This run uses the IHP SG13G2 PDK with a modified .lib file. The gates' delay, capacitance and power values were changed, so the results differ from those of the original IHP SG13G2. The other PDK files (.lef, .gds, wire RC) are unchanged.

--- src/rtl/prog_loader_pkg.sv ---
// Shared types and defaults for the boot-time program loader.
// Latency: n/a (declarations only).
// Backpressure: n/a (declarations only).
package prog_loader_pkg;

  localparam int          WORD_BYTES    = 4;
  localparam logic [7:0]  ACK_BYTE_DFLT = 8'hAA;
  localparam logic [7:0]  NAK_BYTE_DFLT = 8'h55;

  typedef enum logic [2:0] {
    ST_LEN  = 3'd0,
    ST_DATA = 3'd1,
    ST_CHK  = 3'd2,
    ST_ACK  = 3'd3,
    ST_NAK  = 3'd4,
    ST_FIN  = 3'd5,
    ST_HALT = 3'd6
  } state_t;

endpackage

--- src/rtl/prog_loader_byte_assembler.sv ---
// Assembles little-endian 32-bit words from a byte stream (first byte = LSB).
// Latency: combinational; word/word_valid are valid in the cycle the 4th byte arrives.
// Backpressure: none; every rx_valid byte is taken unless clear is high.
// Ports: clk, rstn, rx_valid/rx_data (byte in), clear (drop partial word and
//        ignore input), word (assembled word), word_valid (1-cycle pulse).
module prog_loader_byte_assembler
  import prog_loader_pkg::*;
(
  input  logic        clk,
  input  logic        rstn,
  input  logic        rx_valid,
  input  logic [7:0]  rx_data,
  input  logic        clear,
  output logic [31:0] word,
  output logic        word_valid
);

  // Holds the three bytes already received, newest in the top byte.
  logic [23:0] shift_q;
  logic [1:0]  cnt_q;
  logic        take;

  assign take       = rx_valid && !clear;
  assign word       = {rx_data, shift_q};
  assign word_valid = take && (cnt_q == 2'(WORD_BYTES - 1));

  always_ff @(posedge clk or negedge rstn) begin
    if (!rstn) begin
      shift_q <= '0;
      cnt_q   <= '0;
    end else if (clear) begin
      cnt_q   <= '0;
    end else if (take) begin
      shift_q <= {rx_data, shift_q[23:8]};
      cnt_q   <= cnt_q + 2'd1;
    end
  end

endmodule

--- src/rtl/prog_loader.sv ---
// Boot loader: reads word count + words from UART bytes, writes them to
// instruction memory, then hands memory to the core and sends ACK/NAK.
// Latency: memory write issued 1 cycle after the byte completing a word.
// Backpressure: none on rx (bytes never dropped while loading); tx byte is
//               held until tx_ready.
// Ports: clk, rstn; rx_valid/rx_data in; tx_valid/tx_data/tx_ready out;
//        io_sel/we/en/addr_io/din memory port; done, err status.
// Optional: define PROG_LOADER_CHECKSUM_EN to require a trailing 32-bit
//           wrapping sum of all data words before ACK.
module prog_loader
  import prog_loader_pkg::*;
#(
  parameter logic [31:0] ADDR_BASE = 32'h0000_0000,
  parameter int          MAX_WORDS = 32768,
  parameter logic [7:0]  ACK_BYTE  = ACK_BYTE_DFLT,
  parameter logic [7:0]  NAK_BYTE  = NAK_BYTE_DFLT
) (
  input  logic        clk,
  input  logic        rstn,
  input  logic        rx_valid,
  input  logic [7:0]  rx_data,
  input  logic        tx_ready,
  output logic        tx_valid,
  output logic [7:0]  tx_data,
  output logic        io_sel,
  output logic        we,
  output logic        en,
  output logic [31:0] addr_io,
  output logic [31:0] din,
  output logic        done,
  output logic        err
);

  localparam int IDX_W = $clog2(MAX_WORDS);

`ifdef PROG_LOADER_CHECKSUM_EN
  localparam state_t ST_AFTER_DATA = ST_CHK;
`else
  localparam state_t ST_AFTER_DATA = ST_ACK;
`endif

  state_t             state, nxt;
  logic [31:0]        n_q;
  logic [31:0]        din_q;
  logic [31:0]        addr_q;
  logic               we_q;
  logic [IDX_W-1:0]   idx_q;
  logic [31:0]        word;
  logic               word_valid;
  logic               accept;
  logic               last;

  // Bytes are only consumed while the stream is being parsed.
  assign accept = (state == ST_LEN) || (state == ST_DATA) || (state == ST_CHK);
  assign last   = (32'(idx_q) == (n_q - 32'd1));

  prog_loader_byte_assembler u_asm (
    .clk        (clk),
    .rstn       (rstn),
    .rx_valid   (rx_valid),
    .rx_data    (rx_data),
    .clear      (!accept),
    .word       (word),
    .word_valid (word_valid)
  );

  always_ff @(posedge clk or negedge rstn) begin
    if (!rstn) state <= ST_LEN;
    else       state <= nxt;
  end

  // Write staging is separate from assembly, so a byte arriving during the
  // write cycle already belongs to the next word. Words need 4 bytes, so a
  // new completion can never collide with the pending write.
  always_ff @(posedge clk or negedge rstn) begin
    if (!rstn) begin
      we_q   <= 1'b0;
      din_q  <= '0;
      addr_q <= ADDR_BASE;
      n_q    <= '0;
      idx_q  <= '0;
    end else begin
      we_q <= (state == ST_DATA) && word_valid;
      if ((state == ST_DATA) && word_valid) begin
        din_q  <= word;
        addr_q <= ADDR_BASE + (32'(idx_q) << 2);
      end
      if ((state == ST_LEN) && word_valid) n_q <= word;
      if (we_q && !last) idx_q <= idx_q + IDX_W'(1);
    end
  end

`ifdef PROG_LOADER_CHECKSUM_EN
  logic [31:0] sum_q;

  always_ff @(posedge clk or negedge rstn) begin
    if (!rstn) sum_q <= '0;
    else if ((state == ST_DATA) && word_valid) sum_q <= sum_q + word;
  end
`endif

  always_comb begin
    nxt      = state;
    tx_valid = 1'b0;
    tx_data  = 8'h00;
    io_sel   = 1'b1;
    done     = 1'b0;
    err      = 1'b0;
    case (state)
      ST_LEN: begin
        if (word_valid) begin
          if (word == 32'd0)                nxt = ST_AFTER_DATA;
          else if (word > 32'(MAX_WORDS))   nxt = ST_NAK;
          else                              nxt = ST_DATA;
        end
      end
      ST_DATA: begin
        if (we_q && last) nxt = ST_AFTER_DATA;
      end
`ifdef PROG_LOADER_CHECKSUM_EN
      ST_CHK: begin
        if (word_valid) nxt = (word == sum_q) ? ST_ACK : ST_NAK;
      end
`endif
      ST_ACK: begin
        tx_valid = 1'b1;
        tx_data  = ACK_BYTE;
        if (tx_ready) nxt = ST_FIN;
      end
      ST_NAK: begin
        tx_valid = 1'b1;
        tx_data  = NAK_BYTE;
        err      = 1'b1;
        if (tx_ready) nxt = ST_HALT;
      end
      ST_FIN: begin
        io_sel = 1'b0;
        done   = 1'b1;
      end
      ST_HALT: begin
        err = 1'b1;
      end
      default: nxt = state;
    endcase
  end

  assign we      = we_q;
  assign en      = we_q;
  assign addr_io = addr_q;
  assign din     = din_q;

endmodule

--- config.mk ---
export PLATFORM = ihp-sg13g2
export DESIGN_NAME = prog_loader
export DESIGN_NICKNAME = d
export VERILOG_FILES = /design/src/rtl/prog_loader_pkg.sv /design/src/rtl/prog_loader_byte_assembler.sv /design/src/rtl/prog_loader.sv
export SDC_FILE = /design/constraint.sdc
export NUM_CORES = 1
export LEC_CHECK = 0
export ABC_AREA = 1
export BUFFER_PORTS_ARGS = -buffer_cell sg13g2_buf_2
export CORE_MARGIN = 22
export CORE_UTILIZATION = 57
export CTS_CLUSTER_DIAMETER = 200
export DETAILED_ROUTE_END_ITERATION = 8
export GPL_ROUTABILITY_DRIVEN = 0
export GPL_TIMING_DRIVEN = 0
export LIB_FILES = /design/modified/sg13g2_stdcell_typ_1p20V_25C.lib
export PLACE_DENSITY = 0.78
export SLEW_MARGIN = 20
export SYNTH_ARGS = -nofsm -noshare
export SYNTH_HDL_FRONTEND = slang
export SYNTH_SLANG_ARGS = --single-unit
--- constraint.sdc ---
create_clock -name clk -period 3.2 [get_ports clk]
set_input_delay 0.64 -clock clk [delete_from_list [all_inputs] [get_ports clk]]
set_output_delay 0.64 -clock clk [all_outputs]
set_load 0.02 [all_outputs]
--- ihp-sg13g2_excerpts/config.mk ---
# Some lines of ihp-sg13g2/config.mk
# The design's config.mk overrides what is set with ?=.
export DONT_USE_CELLS += \
sg13g2_lgcp_1 \
sg13g2_sighold \
sg13g2_slgcp_1 \
sg13g2_dfrbp_2
export IO_PLACER_V ?= Metal2
export IO_PLACER_H ?= Metal3
export CORE_MARGIN ?= 17.5
export PLACE_DENSITY ?= 0.65
export MIN_ROUTING_LAYER    ?= Metal2
export MAX_ROUTING_LAYER    ?= Metal5
--- ihp-sg13g2_excerpts/tech.lef ---
# Some lines of ihp-sg13g2/lef/sg13g2_tech.lef
LAYER Metal1
  TYPE ROUTING ;
  DIRECTION HORIZONTAL ;
  PITCH 0.42 ;
  WIDTH 0.16 ;
END Metal1
LAYER Metal2
  TYPE ROUTING ;
  DIRECTION VERTICAL ;
  PITCH 0.48 ;
  WIDTH 0.20 ;
END Metal2
LAYER Metal3
  TYPE ROUTING ;
  DIRECTION HORIZONTAL ;
  PITCH 0.42 ;
  WIDTH 0.20 ;
END Metal3
LAYER Metal4
  TYPE ROUTING ;
  DIRECTION VERTICAL ;
  PITCH 0.48 ;
  WIDTH 0.20 ;
END Metal4
LAYER Metal5
  TYPE ROUTING ;
  DIRECTION HORIZONTAL ;
  PITCH 0.42 ;
  WIDTH 0.20 ;
END Metal5
# Some lines of ihp-sg13g2/lef/sg13g2_stdcell.lef
SITE CoreSite
  CLASS CORE ;
  SIZE 0.48 BY 3.78 ;
END CoreSite
--- ihp-sg13g2_excerpts/setRC.tcl ---
# Some lines of ihp-sg13g2/setRC.tcl
# Resistance in kohm and capacitance in pF, per um of wire. Final timing uses extracted values instead.
set_layer_rc -layer Metal2 -resistance 2.53519E-03 -capacitance 1.69121E-04
set_layer_rc -layer Metal3 -resistance 1.54329E-03 -capacitance 1.82832E-04
set_layer_rc -layer Metal4 -resistance 6.31424E-04 -capacitance 1.66454E-04
set_layer_rc -layer Metal5 -resistance 6.84051E-04 -capacitance 8.57431E-05
set_wire_rc -signal -resistance 2.07259E-03 -capacitance 1.73072E-04
set_wire_rc -clock -resistance 2.48603E-03 -capacitance 1.44812E-04
--- ihp-sg13g2_excerpts/modified/cells.lib ---
/* modified .lib (not the original values) */
/* An excerpt, not the whole library; the values are the modified ones that the flow read. Cells:
   for some kinds of gate, the type with the most instances after synthesis of the first run. It
   also covers part of the worst setup path after layout of the first run. Some of that path's arcs
   have their delay table, with only the index points near the path's slews and loads. The other
   tables are samples, cut to their first index points. Everything else is left out. */
/* /design/modified/sg13g2_stdcell_typ_1p20V_25C.lib (modified) */
library (sg13g2_stdcell_typ_1p20V_25C) {
  delay_model : table_lookup;
  capacitive_load_unit (1,pf);
  leakage_power_unit : "1pW";
  time_unit : "1ns";
  voltage_unit : "1V";
  nom_voltage : 1.2;
  power_lut_template (POWER_7x7ds1) {
    variable_1 : input_transition_time;
    variable_2 : total_output_net_capacitance;
  }
  lu_table_template (TIMING_DELAY_7x7ds1) {
    variable_1 : input_net_transition;
    variable_2 : total_output_net_capacitance;
  }
  power_lut_template (passive_POWER_7x1ds1) {
    variable_1 : input_transition_time;
  }
  cell (sg13g2_a21oi_1) {
    area : 9.072;
    cell_leakage_power : 62.9624;
    pin (Y) {
      direction : "output";
      function : "!((A1*A2)+B1)";
      timing () {
        related_pin : "A1";
        timing_sense : negative_unate;
        timing_type : combinational;
        cell_rise (TIMING_DELAY_7x7ds1) {
          index_1 ("0.0186, 0.0966, 0.174");
          index_2 ("0.001, 0.0234");
          values ( \
            "0.0722417, 0.275203", \
            "0.111878, 0.325189", \
            "0.133574, 0.367216" \
          );
        }
      }
    }
    pin (A1) {
      direction : "input";
      capacitance : 0.00295364;
    }
    pin (A2) {
      direction : "input";
      capacitance : 0.0029885;
    }
    pin (B1) {
      direction : "input";
      capacitance : 0.00282072;
    }
  }
  cell (sg13g2_and2_1) {
    area : 9.072;
    cell_leakage_power : 83.9421;
    pin (X) {
      direction : "output";
      function : "(A*B)";
      timing () {
        related_pin : "A";
        timing_sense : positive_unate;
        timing_type : combinational;
        cell_rise (TIMING_DELAY_7x7ds1) {
          index_1 ("0.0186, 0.0966, 0.174");
          index_2 ("0.001, 0.0234");
          values ( \
            "0.0769051, 0.156695", \
            "0.114245, 0.195164", \
            "0.138749, 0.220626" \
          );
        }
      }
    }
    pin (A) {
      direction : "input";
      capacitance : 0.00277139;
    }
    pin (B) {
      direction : "input";
      capacitance : 0.00276437;
    }
  }
  cell (sg13g2_buf_1) {
    area : 7.2576;
    cell_leakage_power : 55.1585;
    pin (X) {
      direction : "output";
      function : "A";
      timing () {
        related_pin : "A";
        timing_sense : positive_unate;
        timing_type : combinational;
        cell_fall (TIMING_DELAY_7x7ds1) {
          index_1 ("0.0966, 0.174, 0.3294");
          index_2 ("0.001, 0.0234, 0.039");
          values ( \
            "0.150447, 0.250159, 0.31167", \
            "0.185541, 0.287697, 0.349399", \
            "0.233596, 0.342477, 0.404012" \
          );
        }
      }
    }
    pin (A) {
      direction : "input";
      capacitance : 0.00233129;
    }
  }
  cell (sg13g2_dfrbpq_1) {
    area : 48.9888;
    cell_leakage_power : 439.044;
    pin (Q) {
      direction : "output";
      function : "IQ";
    }
    pin (CLK) {
      direction : "input";
      capacitance : 0.0026035;
      internal_power () {
        rise_power (passive_POWER_7x1ds1) {
          index_1 ("0.0186, 0.0966, 0.174");
          values ( \
            "0.00983165, 0.00948784, 0.00951134" \
          );
        }
      }
    }
    pin (D) {
      direction : "input";
      capacitance : 0.00133444;
    }
    pin (RESET_B) {
      direction : "input";
      capacitance : 0.00478146;
    }
    ff (IQ,IQN) {
      clear : "RESET_B'";
      clocked_on : "CLK";
      next_state : "D";
    }
  }
  cell (sg13g2_dfrbpq_2) {
    area : 50.8032;
    pin (Q) {
      direction : "output";
      function : "IQ";
      timing () {
        related_pin : "CLK";
        timing_sense : non_unate;
        timing_type : rising_edge;
        cell_fall (TIMING_DELAY_7x7ds1) {
          index_1 ("0.0186, 0.0966, 0.174");
          index_2 ("0.001, 0.0468");
          values ( \
            "0.198487, 0.272711", \
            "0.243204, 0.317342", \
            "0.273329, 0.347461" \
          );
        }
      }
    }
    pin (CLK) {
      direction : "input";
      capacitance : 0.00261232;
    }
    pin (D) {
      direction : "input";
      capacitance : 0.00133788;
    }
    pin (RESET_B) {
      direction : "input";
      capacitance : 0.00482288;
    }
    ff (IQ,IQN) {
      clear : "RESET_B'";
      clocked_on : "CLK";
      next_state : "D";
    }
  }
  cell (sg13g2_inv_1) {
    area : 5.4432;
    cell_leakage_power : 30.8716;
    pin (Y) {
      direction : "output";
      function : "!(A)";
      timing () {
        related_pin : "A";
        timing_sense : negative_unate;
        timing_type : combinational;
        cell_rise (TIMING_DELAY_7x7ds1) {
          index_1 ("0.0186, 0.0966, 0.174");
          index_2 ("0.001, 0.0234");
          values ( \
            "0.0246776, 0.101876", \
            "0.0478001, 0.152855", \
            "0.0593512, 0.193236" \
          );
        }
      }
    }
    pin (A) {
      direction : "input";
      capacitance : 0.00246601;
    }
  }
  cell (sg13g2_mux2_1) {
    area : 18.144;
    cell_leakage_power : 236.485;
    pin (X) {
      direction : "output";
      function : "(!S*A0)+(S*A1)";
      timing () {
        related_pin : "A0";
        timing_sense : positive_unate;
        timing_type : combinational;
        cell_rise (TIMING_DELAY_7x7ds1) {
          index_1 ("0.0186, 0.0966, 0.174");
          index_2 ("0.001, 0.0234, 0.039");
          values ( \
            "0.0832059, 0.157582, 0.204333", \
            "0.120608, 0.195335, 0.242187", \
            "0.14606, 0.221728, 0.26873" \
          );
        }
      }
    }
    pin (A0) {
      direction : "input";
      capacitance : 0.00208541;
    }
    pin (A1) {
      direction : "input";
      capacitance : 0.00216346;
    }
    pin (S) {
      direction : "input";
      capacitance : 0.00378773;
    }
  }
  cell (sg13g2_nand2_1) {
    area : 7.2576;
    cell_leakage_power : 71.4961;
    pin (Y) {
      direction : "output";
      function : "!(A*B)";
      internal_power () {
        related_pin : "B";
        rise_power (POWER_7x7ds1) {
          index_1 ("0.0186, 0.0966");
          index_2 ("0.001, 0.0234");
          values ( \
            "0.00153452, 0.00165058", \
            "0.00141451, 0.0015435" \
          );
        }
      }
    }
    pin (A) {
      direction : "input";
      capacitance : 0.00305909;
    }
    pin (B) {
      direction : "input";
      capacitance : 0.00315681;
    }
  }
  cell (sg13g2_nand2b_2) {
    area : 14.5152;
    pin (Y) {
      direction : "output";
      function : "!(!A_N*B)";
      timing () {
        related_pin : "B";
        timing_sense : negative_unate;
        timing_type : combinational;
        cell_fall (TIMING_DELAY_7x7ds1) {
          index_1 ("0.0186, 0.0966, 0.174, 0.3294");
          index_2 ("0.001, 0.0468, 0.078");
          values ( \
            "0.0349206, 0.163952, 0.248689", \
            "0.0616565, 0.216378, 0.302071", \
            "0.0765091, 0.261944, 0.352856", \
            "0.0966663, 0.333632, 0.439707" \
          );
        }
      }
    }
    pin (A_N) {
      direction : "input";
      capacitance : 0.00233166;
    }
    pin (B) {
      direction : "input";
      capacitance : 0.0059526;
    }
  }
  cell (sg13g2_nor2_1) {
    area : 7.2576;
    cell_leakage_power : 36.4863;
    pin (Y) {
      direction : "output";
      function : "!(A+B)";
    }
    pin (A) {
      direction : "input";
      capacitance : 0.00264539;
    }
    pin (B) {
      direction : "input";
      capacitance : 0.00253958;
    }
  }
  cell (sg13g2_nor2b_2) {
    area : 12.7008;
    pin (Y) {
      direction : "output";
      function : "!(A+!B_N)";
      timing () {
        related_pin : "B_N";
        timing_sense : positive_unate;
        timing_type : combinational;
        cell_fall (TIMING_DELAY_7x7ds1) {
          index_1 ("0.0186, 0.0966, 0.174");
          index_2 ("0.001, 0.0468");
          values ( \
            "0.0924655, 0.171306", \
            "0.141029, 0.221254", \
            "0.173556, 0.255625" \
          );
        }
      }
    }
    pin (A) {
      direction : "input";
      capacitance : 0.00493434;
    }
    pin (B_N) {
      direction : "input";
      capacitance : 0.00233201;
    }
  }
  cell (sg13g2_o21ai_1) {
    area : 9.072;
    cell_leakage_power : 72.1848;
    pin (Y) {
      direction : "output";
      function : "!((A1+A2)*B1)";
      timing () {
        related_pin : "A2";
        timing_sense : negative_unate;
        timing_type : combinational;
        cell_rise (TIMING_DELAY_7x7ds1) {
          index_1 ("0.0186, 0.0966, 0.174");
          index_2 ("0.001, 0.0234, 0.039");
          values ( \
            "0.0701806, 0.259637, 0.388483", \
            "0.105477, 0.30239, 0.431659", \
            "0.13025, 0.344154, 0.473948" \
          );
        }
      }
      internal_power () {
        related_pin : "B1";
        rise_power (POWER_7x7ds1) {
          index_1 ("0.0186, 0.0966, 0.174");
          index_2 ("0.001, 0.0234, 0.039");
          values ( \
            "0.00220946, 0.00287948, 0.00286953", \
            "0.00200937, 0.00257155, 0.00262239", \
            "0.00220282, 0.00238282, 0.00256072" \
          );
        }
      }
    }
    pin (A1) {
      direction : "input";
      capacitance : 0.0028321;
    }
    pin (A2) {
      direction : "input";
      capacitance : 0.0028061;
    }
    pin (B1) {
      direction : "input";
      capacitance : 0.00269609;
    }
  }
  cell (sg13g2_tielo) {
    area : 7.2576;
    cell_leakage_power : 38.1797;
    pin (L_LO) {
      direction : "output";
      function : "0";
    }
  }
  cell (sg13g2_xnor2_1) {
    area : 14.5152;
    cell_leakage_power : 101.279;
    pin (Y) {
      direction : "output";
      function : "!(A^B)";
      timing () {
        related_pin : "A";
        timing_sense : non_unate;
        timing_type : combinational;
        cell_rise (TIMING_DELAY_7x7ds1) {
          index_1 ("0.0186, 0.0966, 0.174");
          index_2 ("0.001, 0.0234, 0.039");
          values ( \
            "0.0995449, 0.341139, 0.505715", \
            "0.149946, 0.400007, 0.565249", \
            "0.181256, 0.450852, 0.617521" \
          );
        }
      }
    }
    pin (A) {
      direction : "input";
      capacitance : 0.00522826;
    }
    pin (B) {
      direction : "input";
      capacitance : 0.00473213;
    }
  }
}
(results with the modified .lib)
After elaboration in Yosys (flattened, before gate mapping)

Index checks and enable logic that the tools add are counted.

Register bits after elaboration: 124
Bits of input ports: 12
Output and inout bits: 78
Word-level logic and storage cells: 55

Add/subtract/negate cells: 3
Magnitude comparators: 1
Equality and inequality tests: 13
Mux-type cells: 14
Reductions and logical operators: 16

Operator list:

| cell                                                            | count |
|---|---|
| equality test 15 x 32 -> 1 bit                                  | 1 |
| greater-than comparator 32 x 16 -> 1 bit, second input constant | 1 |
| zero test 32 bit                                                | 1 |
| subtractor 32 x 1 -> 32 bit, second input constant              | 1 |
| 2-to-1 mux 3 bit                                                | 6 |
| one-hot mux 8 bit (2 select lines)                              | 1 |
| adder 15 x 1 -> 15 bit, second input constant                   | 1 |
| one-hot mux 3 bit (4 select lines)                              | 1 |
| equality test 3 bit, second input constant                      | 3 |
| equality test 3 x 2 -> 1 bit, second input constant             | 2 |
| logical AND 1 bit                                               | 6 |
| inequality test 2 bit, second input constant                    | 3 |
| AND reduction 5 bit                                             | 1 |
| 2-to-1 mux 1 bit                                                | 4 |
| 2-to-1 mux 2 bit                                                | 2 |
| inequality test 2 x 1 -> 1 bit, second input constant           | 2 |
| nonzero test 4 bit                                              | 1 |
| OR reduction 2 bit                                              | 2 |
| equality test 3 x 1 -> 1 bit, second input constant             | 1 |
| zero test 3 bit                                                 | 1 |
| adder 2 x 1 -> 2 bit, second input constant                     | 1 |
| equality test 2 bit, second input constant                      | 1 |
| logical OR 1 bit                                                | 2 |
| AND reduction 2 bit                                             | 1 |
| zero test 1 bit                                                 | 1 |

Depth between registers and ports, before layout

Gate-level depths: netlist of the first run.

Depth after elaboration: 7
Mapped depth: 20
Depth with buffers taken out: 19

By module

Synthesis of the first run repeated with hierarchy kept, for this count alone.

Cells, all modules: 696
Area, all modules: 10763.0 um2

By module, submodules not included:

| module                     | instances | cells each | area an instance (um2) | sequential area each (um2) |
|---|---|---|---|---|
| prog_loader                | 1         | 579        | 8696.4                 | 4800.9 |
| prog_loader_byte_assembler | 1         | 117        | 2066.6                 | 1273.7 |

Worst setup path before layout of the first run

Ideal clock, no wire load.

Kind: reg-to-reg
From: reg n_q[1]
To: reg idx_q[13]
Arrival: 2449 ps
Required time: 3049 ps
Path slack: 600 ps
Stages on the path, launching flop included: 18
Path buffers: 2
Cells stage by stage: dfrbpq_1 -> nor2_2 -> nand4_1 -> nor2_2 -> nand3_1 -> nor3_2 -> nand3_1 -> nand2_1 -> nand2_2 -> and2_1 -> o21ai_1 -> nor2_2 -> nand2_2 -> nand2_2 -> buf_8 -> buf_16 -> o21ai_1 -> nand2b_2

Longest elaborated chain between the ends: 4

RTL lines:

| element                        | line              | source |
|---|---|---|
| from (decl)                    | prog_loader.sv:43 | `logic [31:0] n_q;` |
| from (signal assigned)         | prog_loader.sv:88 | `if ((state == ST_LEN) && word_valid) n_q <= word;` |
| subtractor 32 x 1 -> 32 bit    | prog_loader.sv:55 | `assign last = (32'(idx_q) == (n_q - 32'd1));` |
| equality test 15 x 32 -> 1 bit | prog_loader.sv:55 |  |
| zero test 1 bit                | prog_loader.sv:89 | `if (we_q && !last) idx_q <= idx_q + IDX_W'(1);` |
| logical AND 1 bit              | prog_loader.sv:89 |  |
| to (signal assigned)           | prog_loader.sv:89 |  |
| to (decl)                      | prog_loader.sv:47 | `logic [IDX_W-1:0] idx_q;` |

Every way passes these cells.
A chain may end at the register's enable or synchronous reset.

Final worst setup path of the first run

From: reg n_q[0]
To: reg idx_q[13]

Same word-level chain as after synthesis.

The excerpt's cells in the synthesized netlist of the first run

Instances and area:

| library cell                  | count | total area (um2) |
|---|---|---|
| nand2_1                       | 152   | 1103.2 |
| dfrbpq_1                      | 124   | 6074.6 |
| o21ai_1                       | 116   | 1052.4 |
| inv_1                         | 73    | 397.4 |
| buf_1                         | 47    | 341.1 |
| nor2_1                        | 35    | 254.0 |
| and2_1                        | 11    | 99.8 |
| xnor2_1                       | 7     | 101.6 |
| a21oi_1                       | 5     | 45.4 |
| mux2_1                        | 3     | 54.4 |
| nor2b_2                       | 3     | 38.1 |
| nand2b_2                      | 2     | 29.0 |
| tielo                         | 1     | 7.3 |
| types not in the excerpt (14) | 81    | 883.6 |
| total                         | 660   | 10481.8 |

Slew, load and delay along the final worst setup path of the first run

Extracted parasitics: loads include the wires, and delays are computed at the effective capacitance, not at the whole load.

Kind: reg-to-reg
Launch clock arrival: 0.8356 ns

Arcs:

| library cell | timing arc | edges        | input wire delay (ns) | input slew (ns) | load (pF) | cell delay (ns) |
|---|---|---|---|---|---|---|
| dfrbpq_2     | CLK to Q   | rise to fall | 0.0000                | 0.0632          | 0.0145    | 0.2458 |
| nor2_2       | A to Y     | fall to rise | 0.0002                | 0.0419          | 0.0114    | 0.1036 |
| nand4_1      | A to Y     | rise to fall | 0.0001                | 0.0875          | 0.0180    | 0.2799 |
| nor2_2       | B to Y     | fall to rise | 0.0004                | 0.2873          | 0.0083    | 0.1478 |
| nand3_1      | A to Y     | rise to fall | 0.0001                | 0.1212          | 0.0143    | 0.2103 |
| nor3_2       | C to Y     | fall to rise | 0.0001                | 0.1877          | 0.0101    | 0.1740 |
| nand3_1      | A to Y     | rise to fall | 0.0001                | 0.1564          | 0.0218    | 0.2950 |
| buf_1        | A to X     | fall to fall | 0.0002                | 0.2714          | 0.0046    | 0.2326 |
| nand3_1      | A to Y     | fall to rise | 0.0000                | 0.0579          | 0.0068    | 0.0718 |
| nand2_2      | B to Y     | rise to fall | 0.0000                | 0.0729          | 0.0065    | 0.0802 |
| nand2_2      | A to Y     | fall to rise | 0.0000                | 0.0459          | 0.0056    | 0.0437 |
| nor2b_2      | A to Y     | rise to fall | 0.0000                | 0.0359          | 0.0043    | 0.0380 |
| nor2b_2      | B_N to Y   | fall to fall | 0.0000                | 0.0329          | 0.0134    | 0.1227 |
| nand2_2      | B to Y     | fall to rise | 0.0001                | 0.0494          | 0.0219    | 0.0856 |
| nand2_2      | A to Y     | rise to fall | 0.0006                | 0.0766          | 0.0141    | 0.0972 |
| buf_8        | A to X     | fall to fall | 0.0001                | 0.0980          | 0.0403    | 0.2016 |
| buf_16       | A to X     | fall to fall | 0.0014                | 0.0563          | 0.0289    | 0.1514 |
| buf_16       | A to X     | fall to fall | 0.0003                | 0.0396          | 0.0473    | 0.1431 |
| o21ai_1      | A2 to Y    | fall to rise | 0.0003                | 0.0440          | 0.0070    | 0.1328 |
| nand2b_2     | B to Y     | rise to fall | 0.0001                | 0.1284          | 0.0030    | 0.0750 |

Arrival: 3.7721 ns
Required time: 3.9001 ns
Path slack: 0.1280 ns

(results with the modified .lib)
==> results.txt, run 1 <==
- The finished cells cover ~13000 um2.
- The clock reaches the later pin of the worst-skew pair after between 800 and 900 ps.
* Critical path capture point type: flip-flop
- In the synthesized netlist the dominant register cell turns out to be sg13g2_dfrbpq_1.
- Relative to the synthesized area, the layout overhead comes to 21.24%.
* Placed wire-length estimate: between 15000 and 20000 um
- For this run, design rule violations remaining after detail routing come to 0.
* Final hold violation count: 0
* Vias in the first global route: ~5000
- Worst clock skew: roughly 14 ps
- Pwr Density: roughly 370 nW/um2
- RSZ-0062 raised after global routing: yes
- The die covers ~32000 um2.
- Total gr overflow: 0
- Class of the worst hold path: in2reg
- Top-area cell type share of the netlist area: slightly below 60%
* Synth Warn #: 1
- Max FO, Critical Path: 8
* Post-route setup TNS: 0 ps
* Top post-synthesis cells by count: sg13g2_nand2_1, sg13g2_dfrbpq_1, sg13g2_o21ai_1
- Summed over all cells, the static leakage comes to ~270 nW.
* Max rail drop VDD: 3.921 mV
- CP Data Required Time: 3900 ps
* CTS H-Tree Depth: 5
- In this run the deepest clock path goes through 3 buffers.
- Worst reg2reg setup slack: 130 ps
- Across the run, the number of max-cap violations was 0.
- Data arrives at the worst endpoint at approximately 3800 ps.
- The number of max-slew violations in the final report is 0.
- After detailed routing, the average wire length per cell comes to roughly 25 um.
- CTS Buf Count: 49
- Floorplan core area: approximately 18000 um2
- Input and output buffers added on the ports amount to 72.
- Tapcells inserted: 0
* Final critical-path share of the clock period: between 90% and 100%
- Pin count of the biggest net entering global routing: 17
- Antenna violations before repair: 0
* Number of standard cells in the layout, taps in and fillers out: just under 900
- Layout net count: roughly 880
- Measured along the x axis, the die boundary spans 179.6 um.
- Fin util: 70.96%
* Synthesized instance count: 660
* Kind of start point of the critical path: flip-flop
* Global Route Usage Sum: under 10%
- For this run, the detailed router's first-pass iteration total came to 5.
- Number of vias per cell after detailed routing: between 5 and 6
- Flops & latches, synth: about 120
- Die height: roughly 180 um
* Cell types occupying the most area after synthesis: sg13g2_dfrbpq_1, sg13g2_nand2_1, sg13g2_o21ai_1
- Static timing analysis puts the maximum clock frequency at between 0.3 and 0.4 GHz.
- The flow ran to the end, but the final reports show violations.
- The number of max-fanout violations in the final report was 1.
- The post-route netlist has approximately a fifth of its cells at a drive strength greater than 1.
* Cell area after placement: approximately 12000 um2
- Total power for the finished layout comes to about 4.7 mW.
- Summing every instance area after synthesis gives about 10000 um2.
- Largest area contributor in the synthesized netlist: sg13g2_dfrbpq_1
* Drt first-iter violations: 350
- Metal3 routed wirelength: around 9400 um
- Row count: 35
- The tightest hold path in the finished design has a slack of roughly 52 ps.
- WL Metal4: approximately 1000 um
* Final critical path time including I/O delays and setup: 3072 ps
- Pre-CTS setup slack: -831.6 ps
- In this run the remaining antenna-violating nets after routing total 0.
- The most common cell in the synthesized netlist is sg13g2_nand2_1.
* Avg Cell Area, Syn: 15.88 um2
- After synthesis, flip-flops and latches occupy between 50% and 60% of the total area.
- Root Driver: sg13g2_buf_4
- The first global-routing pass estimated approximately 33000 um of wire.
- The repair_antennas step left the layout with diodes totalling 0.
- The final route contains roughly 5000 vias.
- Violations in the final reports: max-fanout violations
- The worst setup path is of the reg2reg kind.
- Setup violations remaining at the end of the flow were counted as 0.
- Number of ports placed on the die boundary: 90
- The number of placed instances, taps included, is ~800.
* Reg clk slew, reported paths: 60 ps
- The routed design has approximately 22000 um of wire.
- Transition time at the pin with the least slew margin: ~420 ps
* Total routed wire length on the Metal2 layer: about 11000 um
* Filler cell count: about 850
- Once routing completed, OpenROAD measured the worst setup slack at between 100 and 150 ps.
* Clock sinks: 124
- In this run the tightest slew margin relative to its limit is 83.44%.
* Netlist cell types: 27
- The initial utilization of the core area, before any placement, comes to about three fifths.
- Clock tree from TritonCTS: done
-- registers in the layout, indices dropped and copies added (netlist names) --
name           count
n_q               32
idx_q             15
u_asm.shift_q     24
state              3
din               32
u_asm.cnt_q        2
addr_io           15
en                 1
-- layer usage --
layer   GRT usage [%]  share of wire (%)  up-vias
Metal1              -                  -     2594
Metal2          23.53                 52     2342
Metal3          14.25                 43      147
Metal4         0.3727                4.7       12
Metal5              0               0.20        -
-- power breakdown --
group          switching [mW]  internal, mW  total (mW)
clock                   0.447         0.761        1.21
combinational           0.649         0.426        1.08
sequential              0.131          2.26        2.39
total                    1.23          3.44        4.67
-- worst max-delay path: stages (launching register included) --
cell and delay, ps:
sg13g2_dfrbpq_2 250, sg13g2_nor2_2 100, sg13g2_nand4_1 280, sg13g2_nor2_2 150, sg13g2_nand3_1 210, sg13g2_nor3_2 170, sg13g2_nand3_1 300, sg13g2_buf_1 230
sg13g2_nand3_1 70, sg13g2_nand2_2 80, sg13g2_nand2_2 40, sg13g2_nor2b_2 40, sg13g2_nor2b_2 120, sg13g2_nand2_2 90, sg13g2_nand2_2 100, sg13g2_buf_8 200
sg13g2_buf_16 150, sg13g2_buf_16 140, sg13g2_o21ai_1 130, sg13g2_nand2b_2 80
-- cells by family after synthesis --
kind of cell	after synthesis	synth area share, %
xor+xnor	7	0.9694
mux	3	0.5193
compound gates	122	10.58
other cells	1	0.06924
buf+inv	123	7.772
flops	124	57.95
simple gates	280	22.14
-- path summary, 6_finish.rpt --
check | cells after the start | from | end
hold / removal | 3 | rx_data[4] | u_asm.shift_q[20]$_DFFE_PN0P_
setup / recovery | 19 | n_q[0]$_DFFE_PN0P_ | idx_q[13]$_DFFE_PN0P_
hold reg to reg | 2 | u_asm.shift_q[18]$_DFFE_PN0P_ | u_asm.shift_q[10]$_DFFE_PN0P_
min in group asynchronous | 3 | rstn | u_asm.cnt_q[1]$_DFFE_PN0P_
setup reg to reg | 19 | n_q[0]$_DFFE_PN0P_ | idx_q[13]$_DFFE_PN0P_
max in group asynchronous | 5 | rstn | u_asm.shift_q[0]$_DFFE_PN0P_
-- final cells by class --
cell class	instances	area [um2]	share of cell area, %
flip-flops and latches	124	6078	47.83
multi-input cells	412	3607	28.38
repair buffers	138	1216	9.566
clock buffers	53	892.7	7.025
inverters	74	404.6	3.184
plain buffers	48	386.5	3.041
tie cells	17	123.4	0.9709
-- placed cells by master (no fill, tap or decap), drive strengths merged --
master         n
buf          236
nand2        161
dfrbpq       124
o21ai        116
inv           74
nor2          44
nand3         18
tielo         17
nor3          14
nand4         12
and2          11
nor2b         10
xnor2          7
a21oi          5
nor4           4
nand2b         4
mux2           3
dlygate4sd3    3
nand3b         2
a22oi          1
-- repair_timing --
| action | 4_1_cts | 5_1_grt |
|---|---|---|
| pin swaps | 8 | 13 |
| hold buffers | 0 | 3 |
| setup endpoints to repair | 11 | 17 |
| setup buffers | 6 | 11 |
| hold endpoints to repair | 0 | 3 |
| gates resized for setup | 8 | 8 |
No activity file was read; power rests on OpenSTA's default activity.
==> run 2, diff against run 1 <==
--- a/config.mk
+++ b/config.mk
@@ -15,6 +15,7 @@
 export GPL_TIMING_DRIVEN = 0
 export LIB_FILES = /design/modified/sg13g2_stdcell_typ_1p20V_25C.lib
 export PLACE_DENSITY = 0.78
+export SETUP_SLACK_MARGIN = 0.3
 export SLEW_MARGIN = 20
 export SYNTH_ARGS = -nofsm -noshare
 export SYNTH_HDL_FRONTEND = slang
(results with the modified .lib)
==> run 2 against run 1 <==
Compared with the run above:
- the run still ends with max-fanout violations unresolved
- fmax is 2.0% lower
- sequential power hardly changed
- core utilization is 0.93 points higher
- worst setup slack worse by 63 ps
- combinational power hardly changed
- total power is 0.73% higher
- hold slack worse by 0.59 ps
- count of clock-buffer cells in the layout stayed put
- clock power hardly changed
- routed wire length is 1.3% higher
==> results.txt, run 2 (synthesized netlist as in run 1, its figures left out) <==
- Outcome: complete, but fails checks
* Violations in the final reports: max-fanout violations
- In this run the worst path has a maximum fanout of 4.
* WL Metal4: ~1000 um
- Total area of sequential cells: approximately 6100 um2
* Number of cells on the worst hold path: 3
* Number of ports placed on the die boundary: 90
* Filler cell count: approximately 850
- Final WL: 22220 um
- The worst setup path is launched from a flip-flop.
- Class of the worst hold path: in2reg
- The number of cells on the worst reg-to-reg path is 22.
* CP Data Required Time: 3860 ps
- Multi-input logic area: 3631 um2
* First-pass iteration count of the detailed router: 4
- Setup violations remaining at the end of the flow were counted as 0.
- The area growth from synthesis to layout is 22.83%.
* Clock sinks: 124
* Critical R2R Capture: idx_q[0]$_DFFE_PN0P_
- Final critical path time including I/O delays and setup: around 3100 ps
- The tree is rooted in a sg13g2_buf_4.
- CTS H-Tree Depth: 5
* Fraction of layout cells with a size suffix above 1: 20.07%
- The initial antenna violation count was 0.
- Top library cells by usage in the layout, fill and taps aside: sg13g2_nand2_1, sg13g2_dfrbpq_1, sg13g2_o21ai_1, sg13g2_buf_1, sg13g2_buf_2
- Port buffer count: between 70 and 80
- Clock-pin slew was measured on the worst setup and hold paths at roughly 60 ps.
* Metal3 routed wirelength: 9563 um
- Global routing consumed, over all layers together, a little under a tenth of the routing resources.
- Most common library cell in the layout ignoring fill and taps: sg13g2_nand2_1
* Drt first-iter violations: roughly 340
- Placed wire-length estimate: 16510 um
* Cell area after placement: ~12000 um2
- Summing all non-filler instances in the final layout gives an area of 12880 um2.
* Pwr Density: 365.4 nW/um2
- Setup repair after global routing could not meet its margin everywhere.
- Entering global routing, the biggest net connects 17 pins.
- Initial core utilization: between 50% and 60%
- Across all register-to-register paths, the minimum setup slack is about 65 ps.
- Area enclosed by the die boundary: between 30000 and 40000 um2
- After layout, the worst path uses 97.98% of the clock period.
- TritonCTS built the clock tree.
- Dividing the detail-routed wire length by the instance count gives roughly 25 um.
- Layout net count: 887
- Post-route setup TNS: 0 ps
* Lkg Pwr: about 260 nW
* Wire length of the first global-routing pass: around 34000 um
- Total via count in the routed design: 5123
- By startpoint and endpoint, the worst setup path is classified as reg2reg.
- From bottom edge to top edge, the die measures roughly 180 um.
* Post-route DRC violation count: 0
* Row count: 35
- In this run the tightest slew margin relative to its limit is between 80% and 90%.
- Chip width: ~180 um
- The worst hold path terminates at u_asm.shift_q[23]$_DFFE_PN0P_.
- The number of max-fanout violations in the final report was 1.
* Floorplan core area: between 15000 and 20000 um2
* Transition time at the pin with the least slew margin: ~420 ps
- The final hold violation count is 0.
- Max-slew violation total from the final report: 0
- For the worst-skew pair, the clock arrives at the later sink with an insertion delay of ~850 ps.
* Startpoint of the lowest-slack register-to-register path: n_q[1]$_DFFE_PN0P_
- Clock tree synthesis inserted a total of about 50 buffers.
* Antenna diode instance count: 0
- Pre-CTS setup slack: -831.6 ps
- The detail route stage leaves a number of antenna-violating nets equal to 0.
- Maximum root-to-sink buffer count: 3
* Tapcells inserted: 0
- Number of vias per cell after detailed routing: just under 6
- Startpoint of the lowest-slack hold path: rx_data[7]
- Total routed wire length on the Metal2 layer: 11600 um
* Fin util: slightly above 70%
- Post-route setup slack: around 65 ps
- Worst clock skew: between 10 and 15 ps
* Total gr overflow: 0
- The worst setup path is captured at a flip-flop.
- The number of global-route vias before repair is roughly 5100.
- Derived from the worst setup path, the maximum achievable clock frequency is 0.3189 GHz.
- For the worst setup path, the data arrival time is roughly 3800 ps.
- Across the run, the number of max-cap violations was 0.
* Max rail drop VDD: ~4.0 mV
run 2: changes by cell type in the layout (fill, tap and decap cells not counted), moves of 2 or more:
| cell | previous run | this run |
|---|---|---|
| sg13g2_buf_1 | 107 | 113 |
| sg13g2_buf_2 | 77 | 80 |
| sg13g2_nor3_1 | 10 | 8 |
| sg13g2_nor3_2 | 4 | 6 |
run 2: per-stage QoR:
stage	instances	total power [mW]	hold slack [ps]
after global routing	877	4.922	13.17
after CTS	864	4.633	20.65
final	877	4.705	51.37
after detailed placement	794	3.382	333.1
after global placement	748	3.328	334.2
after floorplan	676	3.094	324.9
run 2: area by class of cell:
| class | count | share of cell area, % |
|---|---|---|
| inverters | 74 | 3.157 |
| plain buffers | 49 | 3.185 |
| multi-input cells | 412 | 28.20 |
| repair buffers | 148 | 10.34 |
| tie cells | 17 | 0.9583 |
| flip-flops and latches | 124 | 47.22 |
| clock buffers | 53 | 6.933 |
run 2: worst max path at each step:
stage                     slack [ps]                from                     end  cells past startpoint
after global placement          -210                rstn  addr_io[5]$_DFFE_PN0P_                      1
after floorplan                  600  n_q[1]$_DFFE_PN0P_   idx_q[13]$_DFFE_PN0P_                     17
final                             60  n_q[1]$_DFFE_PN0P_    idx_q[0]$_DFFE_PN0P_                     22
after detailed placement        -830  n_q[1]$_DFFE_PN0P_   idx_q[12]$_DFFE_PN0P_                     19
after global routing            -200  n_q[1]$_DFFE_PN0P_   idx_q[13]$_DFFE_PN0P_                     19
after CTS                         40  n_q[0]$_DFFE_PN0P_   idx_q[13]$_DFFE_PN0P_                     19
run 2: power breakdown:
group,internal [mW],switching [mW]
Sequential,2.26,0.130
Combinational,0.441,0.665
Clock,0.762,0.451
Total,3.46,1.25
run 2: metal layers:
| metal | track usage [%] | part of all wire [%] |
|---|---|---|
| Metal5 | 0 | 0.090 |
| Metal4 | 0.4013 | 4.6 |
| Metal3 | 14.38 | 43 |
| Metal2 | 23.96 | 52 |
run 2: worst max-delay path: stages, from the launching register on:
cell and delay (ps):
sg13g2_dfrbpq_2 250, sg13g2_nor2_2 90, sg13g2_buf_1 140, sg13g2_buf_1 130, sg13g2_buf_2 150, sg13g2_nand2_1 90
sg13g2_inv_1 90, sg13g2_nand2_2 100, sg13g2_nand2_1 90, sg13g2_a21oi_1 110, sg13g2_nor2b_1 110, sg13g2_o21ai_1 110
sg13g2_a21oi_2 130, sg13g2_nand2_1 90, sg13g2_nor2_1 80, sg13g2_nor2b_2 150, sg13g2_nor2b_2 160, sg13g2_nand2_2 120
sg13g2_nand2_2 70, sg13g2_buf_8 160, sg13g2_buf_16 140, sg13g2_buf_2 190, sg13g2_xnor2_1 210
run 2: repair_timing:
action / CTS / global route
setup buffers: 17 / 10
hold endpoints to repair: 0 / 3
cloned: 0 / 0
gates resized for setup: 16 / 11
pin swaps: 15 / 17
hold buffers: 0 / 3
setup endpoints to repair: 13 / 18
==> run 3, diff against run 2 <==
--- a/config.mk
+++ b/config.mk
@@ -9,6 +9,7 @@
 export BUFFER_PORTS_ARGS = -buffer_cell sg13g2_buf_2
 export CORE_MARGIN = 22
 export CORE_UTILIZATION = 57
+export CTS_BUF_LIST = sg13g2_buf_4 sg13g2_buf_8 sg13g2_buf_16
 export CTS_CLUSTER_DIAMETER = 200
 export DETAILED_ROUTE_END_ITERATION = 8
 export GPL_ROUTABILITY_DRIVEN = 0
(results with the modified .lib)
==> run 3 against run 2 <==
Compared with the run above:
- the flow finishes with violations (max-fanout violations, negative setup slack)
- routed wire length increased by 2.9%
- global-route usage up 0.25 points
- fmax is 2.6% lower
- clock skew rose by 6.6 ps
- worst setup slack worse by 85 ps
- largest cell class unchanged
- critical path type unchanged
- critical path depth is 3 lower
- total power rose by 10%
- register-to-register slack worse by 90 ps
==> results.txt, run 3 (synthesized netlist as in run 1, its figures left out) <==
* Root Driver: sg13g2_buf_4
- STA puts the critical path data required time at approximately 4100 ps.
* Post-route setup slack: -20.36 ps
* Antenna Nets Post-Route: 0
- For this configuration, the core starts out at a cell density of 58.53%.
* Final WL: between 20000 and 25000 um
* WL Metal4: approximately 1100 um
- Filler cell count: about 790
- Setup repair after global routing could not meet its margin everywhere.
* Total via count in the routed design: 5195
- Number of max-fanout violations in the final report: 1
- Max FO, Critical Path: 5
* CTS Buf Count: 49
- Fraction of layout cells with a size suffix above 1: between 20% and 30%
- On the final layout, the worst clock skew is just over 20 ps.
* Violations in the final reports: max-fanout violations, negative setup slack
* Final hold violation count: 0
* Reg clk slew, reported paths: about 70 ps
- Final total power: about 5.2 mW
- Syn-to-layout area delta: 26.73%
- Area enclosed by the die boundary: approximately 32000 um2
- The initial antenna violation count came to 0.
* Placed wire-length estimate: between 15000 and 20000 um
* Number of ports placed on the die boundary: 90
- Top library cells by usage in the layout, fill and taps aside: sg13g2_nand2_1, sg13g2_dfrbpq_1, sg13g2_o21ai_1, sg13g2_buf_1
* Worst Hold Margin: 238.9 ps
* Worst-skew pair later-pin latency: 1090 ps
* Most common library cell in the layout ignoring fill and taps: sg13g2_nand2_1
* Port buffer count: around 70
- Antenna diode instance count: 0
- The worst setup path is launched from a flip-flop.
- Lkg Pwr: about 250 nW
* Crit path DAT: about 4100 ps
- The number of max-slew violations in the final report came to 0.
- TritonCTS built the clock tree.
* Pin count of the biggest net entering global routing: 17
- Metal3 routed wirelength: about 9700 um
- The floorplan step defined a core boundary enclosing 17910 um2.
* Maximum achievable frequency: 0.3105 GHz
- Headroom to the max-slew limit came out at approximately three quarters.
- Total gr overflow: 0
* Final critical path time including I/O delays and setup: about 3200 ps
* Die height: 179.6 um
- The run finished, with violations left.
* Row count: 35
- Most Frequent Cell on Critical Path: sg13g2_nand2_2
- Drt first-iter violations: roughly 270
* Tapcells inserted: 0
- Max rail drop VDD: approximately 3.1 mV
- The H-tree was split into 5 levels.
- For this design, the slowest cell found on the critical path is sg13g2_nand4_1.
- Using the TritonRoute via totals, the vias-per-cell ratio works out to ~5.9.
- Transition time at the pin with the least slew margin: 592.2 ps
* Layout net count: about 890
* Class of the worst hold path: in2reg
- Maximum root-to-sink buffer count: 3
- Pwr Density: a little under 400 nW/um2
- The worst path uses 100.6% of the clock period.
- The number of global-route vias before repair was roughly 5000.
* First-pass iteration count of the detailed router: 5
- The worst setup path is captured at a flip-flop.
- The critical path is of the reg2reg type.
* Global Route Usage Sum: under 10%
* Wire length of the first global-routing pass: around 35000 um
- Cell Chain, Critical Path: nor2_2 > nand4_1 > nor2_2 > nand3_1 > buf_1 > inv_2 > nand2_2 > nand3_1 > nor2b_1 > nand2_1 > nor2_1 > nor2b_2 > nor2b_2 > nand2_2 > nand2_2 > buf_8 > buf_16 > buf_2 > xnor2_1
* Highest routed metal layer: Metal5
- Setup violations remaining at the end of the flow were counted as 1.
* Post-route DRC violation count: 0
- Maximum cell stage delay along the critical path: 310 ps
- Total routed wire length on the Metal2 layer: between 10000 and 15000 um
- Clock sinks: 124
- Dividing the detail-routed wire length by the instance count gives 26.03 um.
- The tool flagged a number of max-cap violations equal to 0.
- In this run the horizontal extent of the chip is about 180 um.
==> run 3: cell types whose count changed in the layout (fill, tap and decap cells not counted), moves of 4 or more <==
cell / change
sg13g2_buf_16: +16
sg13g2_nand2_1: -4
sg13g2_buf_2: -4
sg13g2_dlygate4sd3_1: +6
sg13g2_buf_8: -16
sg13g2_buf_1: -5
sg13g2_nand2_2: +4
sg13g2_inv_1: +4
==> run 3: layer usage <==
| metal | GRT usage (%) | vias to the layer above |
|---|---|---|
| Metal5 | 0 | - |
| Metal4 | 0.4157 | 2 |
| Metal3 | 14.41 | 173 |
| Metal2 | 25.04 | 2402 |
| Metal1 | - | 2618 |
==> run 3: worst paths after layout <==
check                                        from  slack (ps)                    endpoint  depth (start not counted)
setup reg to reg               n_q[1]$_DFFE_PN0P_         -20        idx_q[0]$_DFFE_PN0P_                         19
hold reg to reg            addr_io[9]$_DFFE_PN0P_         360      addr_io[9]$_DFFE_PN0P_                          2
max in group asynchronous                    rstn        1610         n_q[19]$_DFFE_PN0P_                          5
min in group asynchronous                    rstn         380  u_asm.cnt_q[1]$_DFFE_PN0P_                          3
setup / recovery               n_q[1]$_DFFE_PN0P_         -20        idx_q[0]$_DFFE_PN0P_                         19
hold / removal                           tx_ready         240        state[1]$_DFFE_PN0P_                          6
==> run 3: final cells by class <==
| cell class | count | area, um2 | share of cell area [%] |
|---|---|---|---|
| clock buffer | 49 | 1205 | 9.070 |
| inverter | 74 | 406.4 | 3.060 |
| tie | 17 | 123.4 | 0.9288 |
| multi-input combinational | 412 | 3640 | 27.40 |
| sequential | 124 | 6084 | 45.80 |
| buffer | 49 | 410.1 | 3.087 |
| timing repair buffer | 149 | 1393 | 10.49 |
| clock inverter | 4 | 21.77 | 0.1639 |
==> run 3: timing repair <==
action | in CTS | in global routing
cloned | 0 | 0
setup buffers | 14 | 8
pin swaps | 12 | 13
hold buffers | 9 | 0
hold endpoints to repair | 26 | 0
gates resized for setup | 10 | 22
setup endpoints to repair | 16 | 26
==> run 3: where the power goes <==
group          switching (mW)  internal [mW]
Clock                   0.515           1.17
Sequential              0.133           2.26
Combinational           0.678          0.436
==> run 3: worst max-delay path: cells and delay by family (launching register included) <==
| family | cells | cell delay [ps] |
|---|---|---|
| AND/OR/NAND/NOR | 13 | 1730 |
| buffers and inverters | 5 | 820 |
| flip-flops | 1 | 250 |
| XOR/XNOR | 1 | 220 |
==> run 3: per-stage QoR <==
stage	TNS, ps	setup slack, ps	instances	utilization, %	area (um2)
2_1_floorplan	0	600.2	676	-	10600
3_3_place_gp	-23040	-206.3	748	62.83	11250
3_5_place_dp	-6104	-831.6	794	64.69	11580
4_1_cts	0	39.93	870	73.39	13140
5_1_grt	-2663	-254.8	878	74.17	13280
6_report	-20.36	-20.36	878	74.17	13280
